===== config.mk =====
export PLATFORM = asap7
export DESIGN_NAME = lpc_io_periph
export DESIGN_NICKNAME = d
export VERILOG_FILES = /design/src/rtl/lpc_io_periph.sv
export SDC_FILE = /design/constraint.sdc
export NUM_CORES = 1
export LEC_CHECK = 0
export ABC_AREA = 1
export BUFFER_PORTS_ARGS = -buffer_cell BUFx2_ASAP7_75t_R
export CAP_MARGIN = 20
export CORE_ASPECT_RATIO = 1.25
export CORE_MARGIN = 3
export CORE_UTILIZATION = 63
export CORNER = TC
export DETAILED_ROUTE_END_ITERATION = 8
export PLACE_DENSITY = 0.88
export SLEW_MARGIN = 20
export SYNTH_ARGS = -nofsm -noshare
export SYNTH_HDL_FRONTEND = slang
export SYNTH_SLANG_ARGS = --single-unit

===== constraint.sdc =====
# times in ps, capacitances in fF
create_clock -name clk_i -period 660 [get_ports clk_i]
set_input_delay 66 -clock clk_i [delete_from_list [all_inputs] [get_ports clk_i]]
set_output_delay 66 -clock clk_i [all_outputs]
set_load 2 [all_outputs]

===== src/rtl/lpc_io_periph.sv =====
// LPC I/O-cycle peripheral: decodes host I/O read/write cycles against a
// maskable address window and forwards hits to a local register block over a
// request/ready handshake, inserting long-wait SYNCs and an error SYNC on timeout.
//
// Ports:
//   clk_i, nrst_i        LPC clock, async active-low reset
//   lframe_i, lad_i      LFRAME# and LAD sampled from the pins
//   lad_o, lad_oe_o      LAD drive value and active-high output enable
//   addr_o, wdata_o      latched cycle address and write data
//   wr_o, rd_o           one-clock request pulses to the local side
//   rdata_i, ready_i     local read data and completion
//   err_o                one-clock pulse when error SYNC is issued
//   state_o              current FSM state (debug)
module lpc_io_periph #(
   parameter logic [15:0] BASE_ADDR = 16'h0080,
   parameter logic [15:0] ADDR_MASK = 16'hFFFF,
   parameter int unsigned MAX_WAIT  = 8
) (
   input  logic        clk_i,
   input  logic        nrst_i,
   input  logic        lframe_i,
   input  logic [3:0]  lad_i,
   output logic [3:0]  lad_o,
   output logic        lad_oe_o,
   output logic [15:0] addr_o,
   output logic [7:0]  wdata_o,
   output logic        wr_o,
   output logic        rd_o,
   input  logic [7:0]  rdata_i,
   input  logic        ready_i,
   output logic        err_o,
   output logic [4:0]  state_o
);

   localparam int unsigned CNT_W = 8;
   localparam logic [CNT_W-1:0] CNT_MAX = CNT_W'(MAX_WAIT);

   localparam logic [4:0] IDLE      = 5'd0;
   localparam logic [4:0] START     = 5'd1;
   localparam logic [4:0] CYC       = 5'd2;
   localparam logic [4:0] ADDR0     = 5'd3;
   localparam logic [4:0] ADDR1     = 5'd4;
   localparam logic [4:0] ADDR2     = 5'd5;
   localparam logic [4:0] ADDR3     = 5'd6;
   localparam logic [4:0] WDATA_L   = 5'd7;
   localparam logic [4:0] WDATA_H   = 5'd8;
   localparam logic [4:0] TAR1      = 5'd9;
   localparam logic [4:0] TAR2      = 5'd10;
   localparam logic [4:0] SYNC_WAIT = 5'd11;
   localparam logic [4:0] SYNC_OK   = 5'd12;
   localparam logic [4:0] SYNC_ERR  = 5'd13;
   localparam logic [4:0] RDATA_L   = 5'd14;
   localparam logic [4:0] RDATA_H   = 5'd15;
   localparam logic [4:0] PTAR1     = 5'd16;
   localparam logic [4:0] PTAR2     = 5'd17;

   logic [4:0]       state;
   logic [4:0]       state_nxt;
   logic             is_wr;
   logic             hit;
   logic             hit_now;
   logic             abort;
   logic [CNT_W-1:0] cnt;
   logic [7:0]       rlatch;

   assign state_o = state;

   // State register
   always_ff @(posedge clk_i or negedge nrst_i) begin
      if (!nrst_i) state <= IDLE;
      else         state <= state_nxt;
   end

   // Next state and LAD drive decode
   always_comb begin
      state_nxt = state;
      lad_oe_o  = 1'b1;
      lad_o     = 4'hF;
      abort     = !lframe_i && (state != IDLE) && (state != START);
      // Address compare uses the nibble arriving in ADDR3 as the low bits
      hit_now   = (({addr_o[15:4], lad_i} & ADDR_MASK) == (BASE_ADDR & ADDR_MASK));

      if (abort) begin
         state_nxt = (lad_i == 4'h0) ? START : IDLE;
      end else begin
         case (state)
            IDLE:      if (!lframe_i && lad_i == 4'h0) state_nxt = START;
            START: begin
               if (!lframe_i)                            state_nxt = (lad_i == 4'h0) ? START : IDLE;
               else if (lad_i == 4'h0 || lad_i == 4'h2) state_nxt = ADDR0;
               else                                      state_nxt = IDLE;
            end
            CYC:       state_nxt = IDLE;
            ADDR0:     state_nxt = ADDR1;
            ADDR1:     state_nxt = ADDR2;
            ADDR2:     state_nxt = ADDR3;
            ADDR3: begin
               if (is_wr)        state_nxt = WDATA_L;
               else if (hit_now) state_nxt = TAR1;
               else              state_nxt = IDLE;
            end
            WDATA_L:   state_nxt = WDATA_H;
            WDATA_H:   state_nxt = hit ? TAR1 : IDLE;
            TAR1:      state_nxt = TAR2;
            TAR2:      state_nxt = ready_i ? SYNC_OK : SYNC_WAIT;
            SYNC_WAIT: begin
               if (ready_i)             state_nxt = SYNC_OK;
               else if (cnt == CNT_MAX) state_nxt = SYNC_ERR;
            end
            SYNC_OK,
            SYNC_ERR:  state_nxt = is_wr ? PTAR1 : RDATA_L;
            RDATA_L:   state_nxt = RDATA_H;
            RDATA_H:   state_nxt = PTAR1;
            PTAR1:     state_nxt = PTAR2;
            PTAR2:     state_nxt = IDLE;
            default:   state_nxt = IDLE;
         endcase
      end

      case (state)
         SYNC_WAIT: lad_o = 4'h6;
         SYNC_OK:   lad_o = 4'h0;
         SYNC_ERR:  lad_o = 4'hA;
         RDATA_L:   lad_o = rlatch[3:0];
         RDATA_H:   lad_o = rlatch[7:4];
         PTAR1:     lad_o = 4'hF;
         default:   lad_oe_o = 1'b0;
      endcase
   end

   // Cycle latches, wait counter and request/error pulses
   always_ff @(posedge clk_i or negedge nrst_i) begin
      if (!nrst_i) begin
         is_wr   <= 1'b0;
         hit     <= 1'b0;
         addr_o  <= 16'h0000;
         wdata_o <= 8'h00;
         cnt     <= '0;
         rlatch  <= 8'h00;
         wr_o    <= 1'b0;
         rd_o    <= 1'b0;
         err_o   <= 1'b0;
      end else begin
         // Pulses are keyed on the next state so an abort suppresses them
         wr_o  <= (state_nxt == TAR1) && is_wr;
         rd_o  <= (state_nxt == TAR1) && !is_wr;
         err_o <= (state_nxt == SYNC_ERR);

         if (state == START && lframe_i) is_wr <= (lad_i == 4'h2);

         if (!abort) begin
            case (state)
               ADDR0:   addr_o[15:12] <= lad_i;
               ADDR1:   addr_o[11:8]  <= lad_i;
               ADDR2:   addr_o[7:4]   <= lad_i;
               ADDR3: begin
                  addr_o[3:0] <= lad_i;
                  hit         <= hit_now;
               end
               WDATA_L: wdata_o[3:0] <= lad_i;
               WDATA_H: wdata_o[7:4] <= lad_i;
               default: ;
            endcase
         end

         // Counter starts at 1 for the first long-wait nibble and saturates
         if (state == TAR2)
            cnt <= (state_nxt == SYNC_WAIT) ? CNT_W'(1) : '0;
         else if (state == SYNC_WAIT && state_nxt == SYNC_WAIT && cnt != CNT_MAX)
            cnt <= cnt + CNT_W'(1);

         if ((state == TAR2 || state == SYNC_WAIT) && state_nxt == SYNC_OK)
            rlatch <= rdata_i;
         else if (state_nxt == SYNC_ERR)
            rlatch <= 8'hFF;
      end
   end

endmodule


# After elaboration in Yosys (flattened, before gate mapping)
# Index checks and enable logic that the tools add are counted.
# classes
n_addsub	1
eq_ne	24
muxes	20
bitwise	1
reduce_logical	26
# ops
cell	count
$pmux 5 s15	1
$eq 5x4->1 const B	12
$mux 8	4
$mux 5	5
$eq 5x3->1 const B	4
$pmux 4 s5	1
$eq 16x8->1 const B	1
$mux 4	3
$reduce_and 2->1	6
$logic_and 1x1->1	9
$add 8x1->8 const B	1
$eq 8x4->1 const B	1
$ne 8x4->1 const B	1
$reduce_or 6->1	1
$eq 5x1->1 const B	1
$eq 5x2->1 const B	1
$eq 5x5->1 const B	1
$logic_not 5->1	1
$ne 5x1->1 const B	1
$reduce_bool 5->1	1
$eq 4x2->1 const B	1
$logic_not 4->1	1
$mux 2	2
$reduce_bool 2->1	2
other kinds (6)	10
# word_totals
register_bits	50
out_inout_bits	37
word_cells	86

# Depth between registers and ports, before layout
# Gate-level depths: netlist of the first run.
# logic_depth
word_depth	11
mapped_depth	12
mapped_depth_nobuf	12

# Worst setup path before layout of the first run
# Ideal clock, no wire load.
# synth_path
kind	register to register
start	register state[3], in the netlist state_o[3]
end	register cnt[0]
setup_time_ps	18.9
arrival_ps	332.3
setup_slack_ps	308.8
path_stages_with_launch	11
path_buffers	0
path_cell_list	DFFASRHQNx1 -> INVx3 -> NOR2x2 -> INVx1 -> NOR2x1 -> AOI21x1 -> NAND2x1 -> NOR3x1 -> AOI21x1 -> NAND2x2 -> XOR2x2
# synth_between
elab_chain_len	8
word_cells_on_any_way	32
# synth_rtl
item	line_no	rtl
start: declaration	57	logic [4:0] state;
start signal: assignment	71	else state <= state_nxt;
$eq 5x4->1 (tied with other cells)	86	case (state)
$reduce_or 2->1 (tied with other cells)	86	
$pmux 5 s15 / $logic_and 1x1->1 (equally long branches)	86, 79	
$mux 5	83	if (abort) begin
$eq 5x4->1	168, 169	
$logic_and 1x1->1 (2 in a row)	169	else if (state == SYNC_WAIT && state_nxt == SYNC_WAIT && cnt != CNT_MAX)
$reduce_bool 2->1 (no source line)	n/a	
end signal: assignment	168	cnt <= (state_nxt == SYNC_WAIT) ? CNT_W'(1) : '0;
end signal: assignment	170	cnt <= cnt + CNT_W'(1);
end: declaration	63	logic [CNT_W-1:0] cnt;
# Parallel ways exist; a longest one is shown, timed or not.
# A chain may end at the register's enable or synchronous reset.

# Worst setup path in the final report of the first run
# layout_path
start	register state[4], in the netlist state_o[4]
end	register cnt[1]
# layout_between
elab_chain_len	8
word_cells_on_any_way	31
# layout_rtl
item	line_no
$eq 5x4->1 (tied with other cells)	86
$reduce_or 2->1 (tied with other cells)	86
$pmux 5 s15 / $logic_and 1x1->1 (equally long branches)	86, 79
$mux 5	83
$eq 5x4->1	169
$logic_and 1x1->1 (2 in a row)	169
$reduce_bool 2->1 (no source line)	n/a
# Parallel ways exist; a longest one is shown, timed or not.

==> results of run 1 <==
## placed cells by master, fill, tap and decap left out, types with 3 or more instances in the layout
cell / netlist / final
BUFx2: 1 / 58
NOR2x1: 57 / 57
NAND3x1: 14 / 14
AND3x1: 9 / 9
NAND2x1: 36 / 36
AND2x2: 13 / 13
AO221x1: 4 / 4
TIEHIx1: 1 / 50
AO21x1: 28 / 28
DFFASRHQNx1: 50 / 50
XOR2x2: 3 / 3
AOI22x1: 7 / 7
NAND3x2: 3 / 3
NOR2x2: 7 / 7
OAI21x1: 12 / 12
OA21x2: 3 / 3
INVx1: 66 / 66
INVx3: 4 / 4
NOR3x1: 5 / 5
AOI21x1: 13 / 13
OR3x1: 4 / 4
## cell families (layout without fill, tap and decap cells)
group / Yosys count / in the layout / synth area share
AO/OA/AOI/OAI: 67 / 67 / 0.1538
XOR/XNOR: 3 / 3 / 0.01017
AND/OR/NAND/NOR: 154 / 154 / 0.3411
flip-flops: 50 / 50 / 0.4006
buffers and inverters: 79 / 134 / 0.09337
other: 1 / 50 / 0.0009245
## final cells by class
type | instances | share of cell area
Clock buffer | 8 | 0.01479
Multi-Input combinational cell | 224 | 0.4328
Sequential cell | 50 | 0.3433
Tie cell | 50 | 0.03961
Inverter | 74 | 0.06496
Timing Repair Buffer | 52 | 0.06866
Tap cell | 68 | 0.03591
## power by group
| part | total (mW) | internal (mW) | leakage [nW] | switching (mW) |
|---|---|---|---|---|
| clock network | 0.0485 | 0.0206 | 0.955 | 0.0279 |
| logic | 0.167 | 0.0676 | 32.8 | 0.0992 |
| registers | 0.148 | 0.116 | 8.70 | 0.0312 |
## critical path, stage by stage (launching register included)
cell and delay [ps]:
DFFASRHQNx1 129, NAND3x1 71, NOR2x1 39, AOI21x1 21
NAND2x1 18, NOR3x1 28, AOI21x1 38, AOI21x1 33
NAND2x1 15, NAND2x1 15
## cells in the mapped netlist, drive strengths merged
cell type and instances:
DFFASRHQN 50, AOI22 7, AND4 2, NAND3 17, OR3 4, NOR3 5, AND2 15, AO221 4
NOR2 64, NAND2 38, INV 74, OAI21 12, AO21 28, AND3 9, BUF 5, TIEHI 1
AOI21 13, XOR2 3, OA21 3
## state kept, by name, summed over array words and instances (netlist names)
name and flops:
wr_o 1, hit 1, err_o 1, addr_o 16, is_wr 1, rlatch 8, rd_o 1, state_o 5
wdata_o 8, cnt 8
## worst max-delay path by stage
stage | startpoint | to | depth (start not counted)
finish | state_o[4] | cnt[1] | 9
global placement | state_o[4] | cnt[1] | 9
floorplan | state_o[3] | cnt[0] | 10
CTS | state_o[4] | cnt[1] | 9
detailed placement | state_o[4] | cnt[1] | 9
global route | state_o[4] | cnt[1] | 9
## per-layer routing
layer | GRT usage | up-vias | share of wire
M1 | - | 1255 | -
M2 | 0.1063 | 1745 | 0.36
M3 | 0.1198 | 162 | 0.52
M6 | 0 | 0 | 0
M4 | 0.02249 | 27 | 0.096
M7 | 0 | - | 0
M5 | 0.01095 | 0 | 0.018
==> metrics.txt, run 1 <==
vias in the first global route=3073; Die W=13.75 um; wire per inst=1.819 um; placed instance area=roughly 54 sq um; H-Tree Depth=2; placed cells=518; # IOs=53; R2R depth=9; area of the multi-input gates=23.90 sq um; routed length on M4=92 um; FF-to-FF setup slack=233 ps; clock-pin slew on the worst setup and hold paths=42 ps; final non-filler cell area=55.21 sq um; via density per instance=6.063; min cycle time layout=427.0 ps; fin util=0.7789; Hold-fix buffers, CTS=0; Hold Violations, Final=0; measured slew at the worst slew-check pin=217.5 ps; Hold/Removal Path Class=primary input to flop; Placer Congestion=0.5416; Post-DRT Antenna Nets=0; antenna cells=0; IO buf count=52; GR Util All Layers=0.05401; Initial Utilization=0.6674; clk root buf=BUFx2; PwrDens=6574 nW/um^2; Max-cap violations=0; Seq/Total Area, Yosys=0.4006; Max Buffers Root-to-Sink=2; Worst R2R End=cnt[1]; first-pass GRT wire length=about 1500 um; full die area=approximately 220 sq um; Post-CTS Resized=0; chip height=approximately 16 um; status=completed; syn avg cell area=0.1336 sq um; Worst Path Required=700 ps; Pwr Total=363.0 uW; Area Overhead vs Synth=16.70%; via count=3189; non-filler cells, final=526; fin worst setup slack=233.0 ps; Ys Warns=1; Core ar.=70.89 sq um; CTS Sinks=50; Total Negative Setup Slacks=0 ps; Fmax=2342 MHz; CP startpoint kind=flop; Place WS=239.2 ps; kind of end point of the critical path=flop; Layout fillers=352; Syn Inst Count=354; Worst EP arrival=around 470 ps; final setup fails=0; cell taking the most area after synthesis=DFFASRHQNx1; M3 Wirelength=501 um; RSZ-0062 raised after global routing=false; share of cells above drive strength 1=0.2205; start point of the worst hold path=rdata_i[7]; CTS tree=done; Yosys top cell area share=0.4006; Hold EP=rlatch[7]; Post-Route WL=957 um; Residual DRC=0; period utilisation layout=0.6469; WS Path Type=flop to flop; GRT overflow=0; RR Startpoint=state_o[4]; netlist area before placement=roughly 47 sq um; Max FO, Critical Path=9; synth unique cells=30; WHS=between 15 and 20 ps; maximum vdd drop=0.001764 V; # rows=34; total CTS buffers=5; wl on M2=345 um; Skew-Pair Late Insertion Delay=58 ps; first-pass iteration count of the detailed router=4; initial DRC count=62; Register Area=18.95 sq um; DP HPWL=794.5 um; Nets=around 470; Hold Path Cell Cnt=3; Synth Register Bits=50; pin count of the biggest net entering global routing=51; Final Max Slew Viols=0; largest cells by area after synthesis=DFFASRHQNx1 40%, NOR2x1 11%, NAND2x1 6.7%, INVx1 6.1%, AO21x1 5.2%; Max-slew headroom=0.3205; clk_skew=a little under 7 ps; number of post-CTS setup repair buffers=0; Leak Pwr=about 42 nW
Power figures use the tool's default switching activity.
==> inputs of run 2 (changes only) <==
--- a/config.mk
+++ b/config.mk
@@ -10,10 +10,10 @@
 export CAP_MARGIN = 20
 export CORE_ASPECT_RATIO = 1.25
 export CORE_MARGIN = 3
-export CORE_UTILIZATION = 63
+export CORE_UTILIZATION = 52
 export CORNER = TC
 export DETAILED_ROUTE_END_ITERATION = 8
-export PLACE_DENSITY = 0.88
+export PLACE_DENSITY = 0.78
 export SLEW_MARGIN = 20
 export SYNTH_ARGS = -nofsm -noshare
 export SYNTH_HDL_FRONTEND = slang
==> constraint.sdc (replaced) <==
# times in ps, capacitances in fF
create_clock -name clk_i -period 385 [get_ports clk_i]
set_input_delay 38.5 -clock clk_i [delete_from_list [all_inputs] [get_ports clk_i]]
set_output_delay 38.5 -clock clk_i [all_outputs]
set_load 2 [all_outputs]
==> run 2 against run 1 <==
Net effect:
- die area grew 12%
- final cell count rose by 6.1%
- via count increased by 3.4%
- final area grew 3.6%
- sequential share of layout area down 1.2 points
- clock power increased by 52%
- global-route usage down 0.50 points
- core utilization shrank 12 points
- routed wire length is 4.4% higher
- largest cell class unchanged
==> metrics.txt, run 2 (same netlist as run 1, synthesis figures left out) <==
status=completed; most common cell after layout, fill and taps aside=BUFx2; H-Tree Depth=2; RSZ-0062 raised after global routing=false; fin worst setup slack=around 13 ps; Register Area=18.95 sq um; Worst R2R End=cnt[3]; Worst Path Required=430 ps; R2R depth=10; routed length on M4=107 um; IO buf count=52; Post-CTS Resized=0; Skew-Pair Late Insertion Delay=61 ps; # rows=38; Max FO, Critical Path=9; Max Buffers Root-to-Sink=2; Core ar.=86.98 sq um; vias in the first global route=around 3100; wl on M2=343 um; Final Max Slew Viols=0; pin count of the biggest net entering global routing=roughly 50; Hold/Removal Path Class=primary input to flop; non-filler cells, final=558; via density per instance=a little under 6; Hold EP=rlatch[4]; Max-slew headroom=0.3344; Post-DRT Antenna Nets=0; Residual DRC=0; PwrDens=about 11000 nW/um^2; Largest register FFs=16; share of cells above drive strength 1=0.2593; WS Path Type=flop to flop; via count=3298; Total Negative Setup Slacks=0 ps; placed instance area=55.30 sq um; Post-Route WL=999 um; Hold Path Cell Cnt=4; clock-pin slew on the worst setup and hold paths=50 ps; CTS Sinks=50; antenna cells=0; total CTS buffers=5; kind of end point of the critical path=flop; crit-path max cell delay=roughly 64 ps; M3 Wirelength=525 um; Reg with most FFs=addr_o; clk_skew=about 6.6 ps; min cycle time layout=approximately 370 ps; # IOs=53; final setup fails=0; critical path's slowest cell=DFFASRHQNx1; first-pass iteration count of the detailed router=2; first-pass GRT wire length=1553 um; commonest non-fill, non-tap cells in the layout=74 x BUFx2, 66 x INVx1, 57 x NOR2x1; Layout fillers=484; Hold Violations, Final=0; Placer Congestion=~0.53; start point of the worst hold path=rdata_i[4]; Nets=about 500; FF-to-FF setup slack=between 10 and 15 ps; GRT overflow=0; DP HPWL=806.6 um; area of the multi-input gates=roughly 24 sq um; Fmax=roughly 2700 MHz; period utilisation layout=0.9668; Place WS=21.67 ps; cell chain of the critical path=BUFx3 -> AND3x1 -> AO21x1 -> NOR2x2 -> INVx2 -> OAI21x1 -> AND2x2 -> OAI21x1 -> NAND2x1 -> NAND2x1; Worst EP arrival=417 ps; Initial Utilization=0.5439; Leak Pwr=44.91 nW; chip height=16.66 um; measured slew at the worst slew-check pin=between 200 and 250 ps; Area Overhead vs Synth=20.92%; wire per inst=1.790 um; final non-filler cell area=57.21 sq um; clk root buf=BUFx2; CTS tree=done; initial DRC count=46; full die area=242.1 sq um; RR Startpoint=state_o[0]; GR Util All Layers=0.04902; Max-cap violations=0; Pwr Total=619.5 uW; CP startpoint kind=flop; placed cells=between 500 and 600; maximum vdd drop=0.002789 V; Die W=roughly 15 um
run 2: changes by cell type in the layout (fill, tap and decap cells not counted):
cell	change
BUFx6f	+1
BUFx3	+6
INVx4	+1
BUFx10	-1
INVx6	+1
BUFx2	+16
INVx5	+1
BUFx8	-1
run 2: how the worst max path moves through the flow:
stage	startpoint	to	cells past startpoint
2_1_floorplan	state_o[3]	cnt[0]	10
3_3_place_gp	state_o[0]	cnt[1]	10
3_5_place_dp	state_o[0]	cnt[3]	10
4_1_cts	state_o[0]	cnt[3]	10
5_1_grt	state_o[0]	cnt[3]	10
6_report	state_o[0]	cnt[3]	10
run 2: critical path, delay by kind of cell, from the launching register on:
kind,cells,cell delay [ps]
AO/OA/AOI/OAI,3,90
buffers and inverters,2,64
flip-flops,1,64
AND/OR/NAND/NOR,5,130
run 2: cell type report:
cell class | count | area share
clock buffer | 5 | 0.006371
clock inverter | 3 | 0.005352
inverter | 74 | 0.06269
multi-input combinational | 224 | 0.4177
sequential | 50 | 0.3313
tap | 76 | 0.03874
tie | 50 | 0.03823
timing repair buffer | 76 | 0.09964
run 2: repair_timing:
item | in CTS | in global routing
setup endpoints to repair | 0 | 0
hold buffers | 10 | 7
hold endpoints to repair | 14 | 11
setup buffers | 0 | 0
run 2: layer usage:
| layer | part of all wire | GRT usage |
|---|---|---|
| M6 | 0 | 0 |
| M4 | 0.11 | 0.02420 |
| M2 | 0.34 | 0.09490 |
| M7 | 0 | 0 |
| M5 | 0.022 | 0.01071 |
| M3 | 0.53 | 0.1064 |
run 2: metrics by stage:
| step | hold slack [ps] | util |
|---|---|---|
| after detailed placement | 58.16 | 0.6358 |
| after CTS | 0.2614 | 0.6519 |
| after floorplan | 17.34 | - |
| after global routing | 0.2007 | 0.6577 |
| after global placement | 57.18 | 0.6358 |
| final | 3.235 | 0.6577 |
run 2: power by group:
group	switching, mW	total [mW]	internal (mW)	leakage (nW)
clock network	0.0551	0.0735	0.0184	0.725
logic	0.180	0.301	0.121	35.5
registers	0.0454	0.245	0.199	8.70
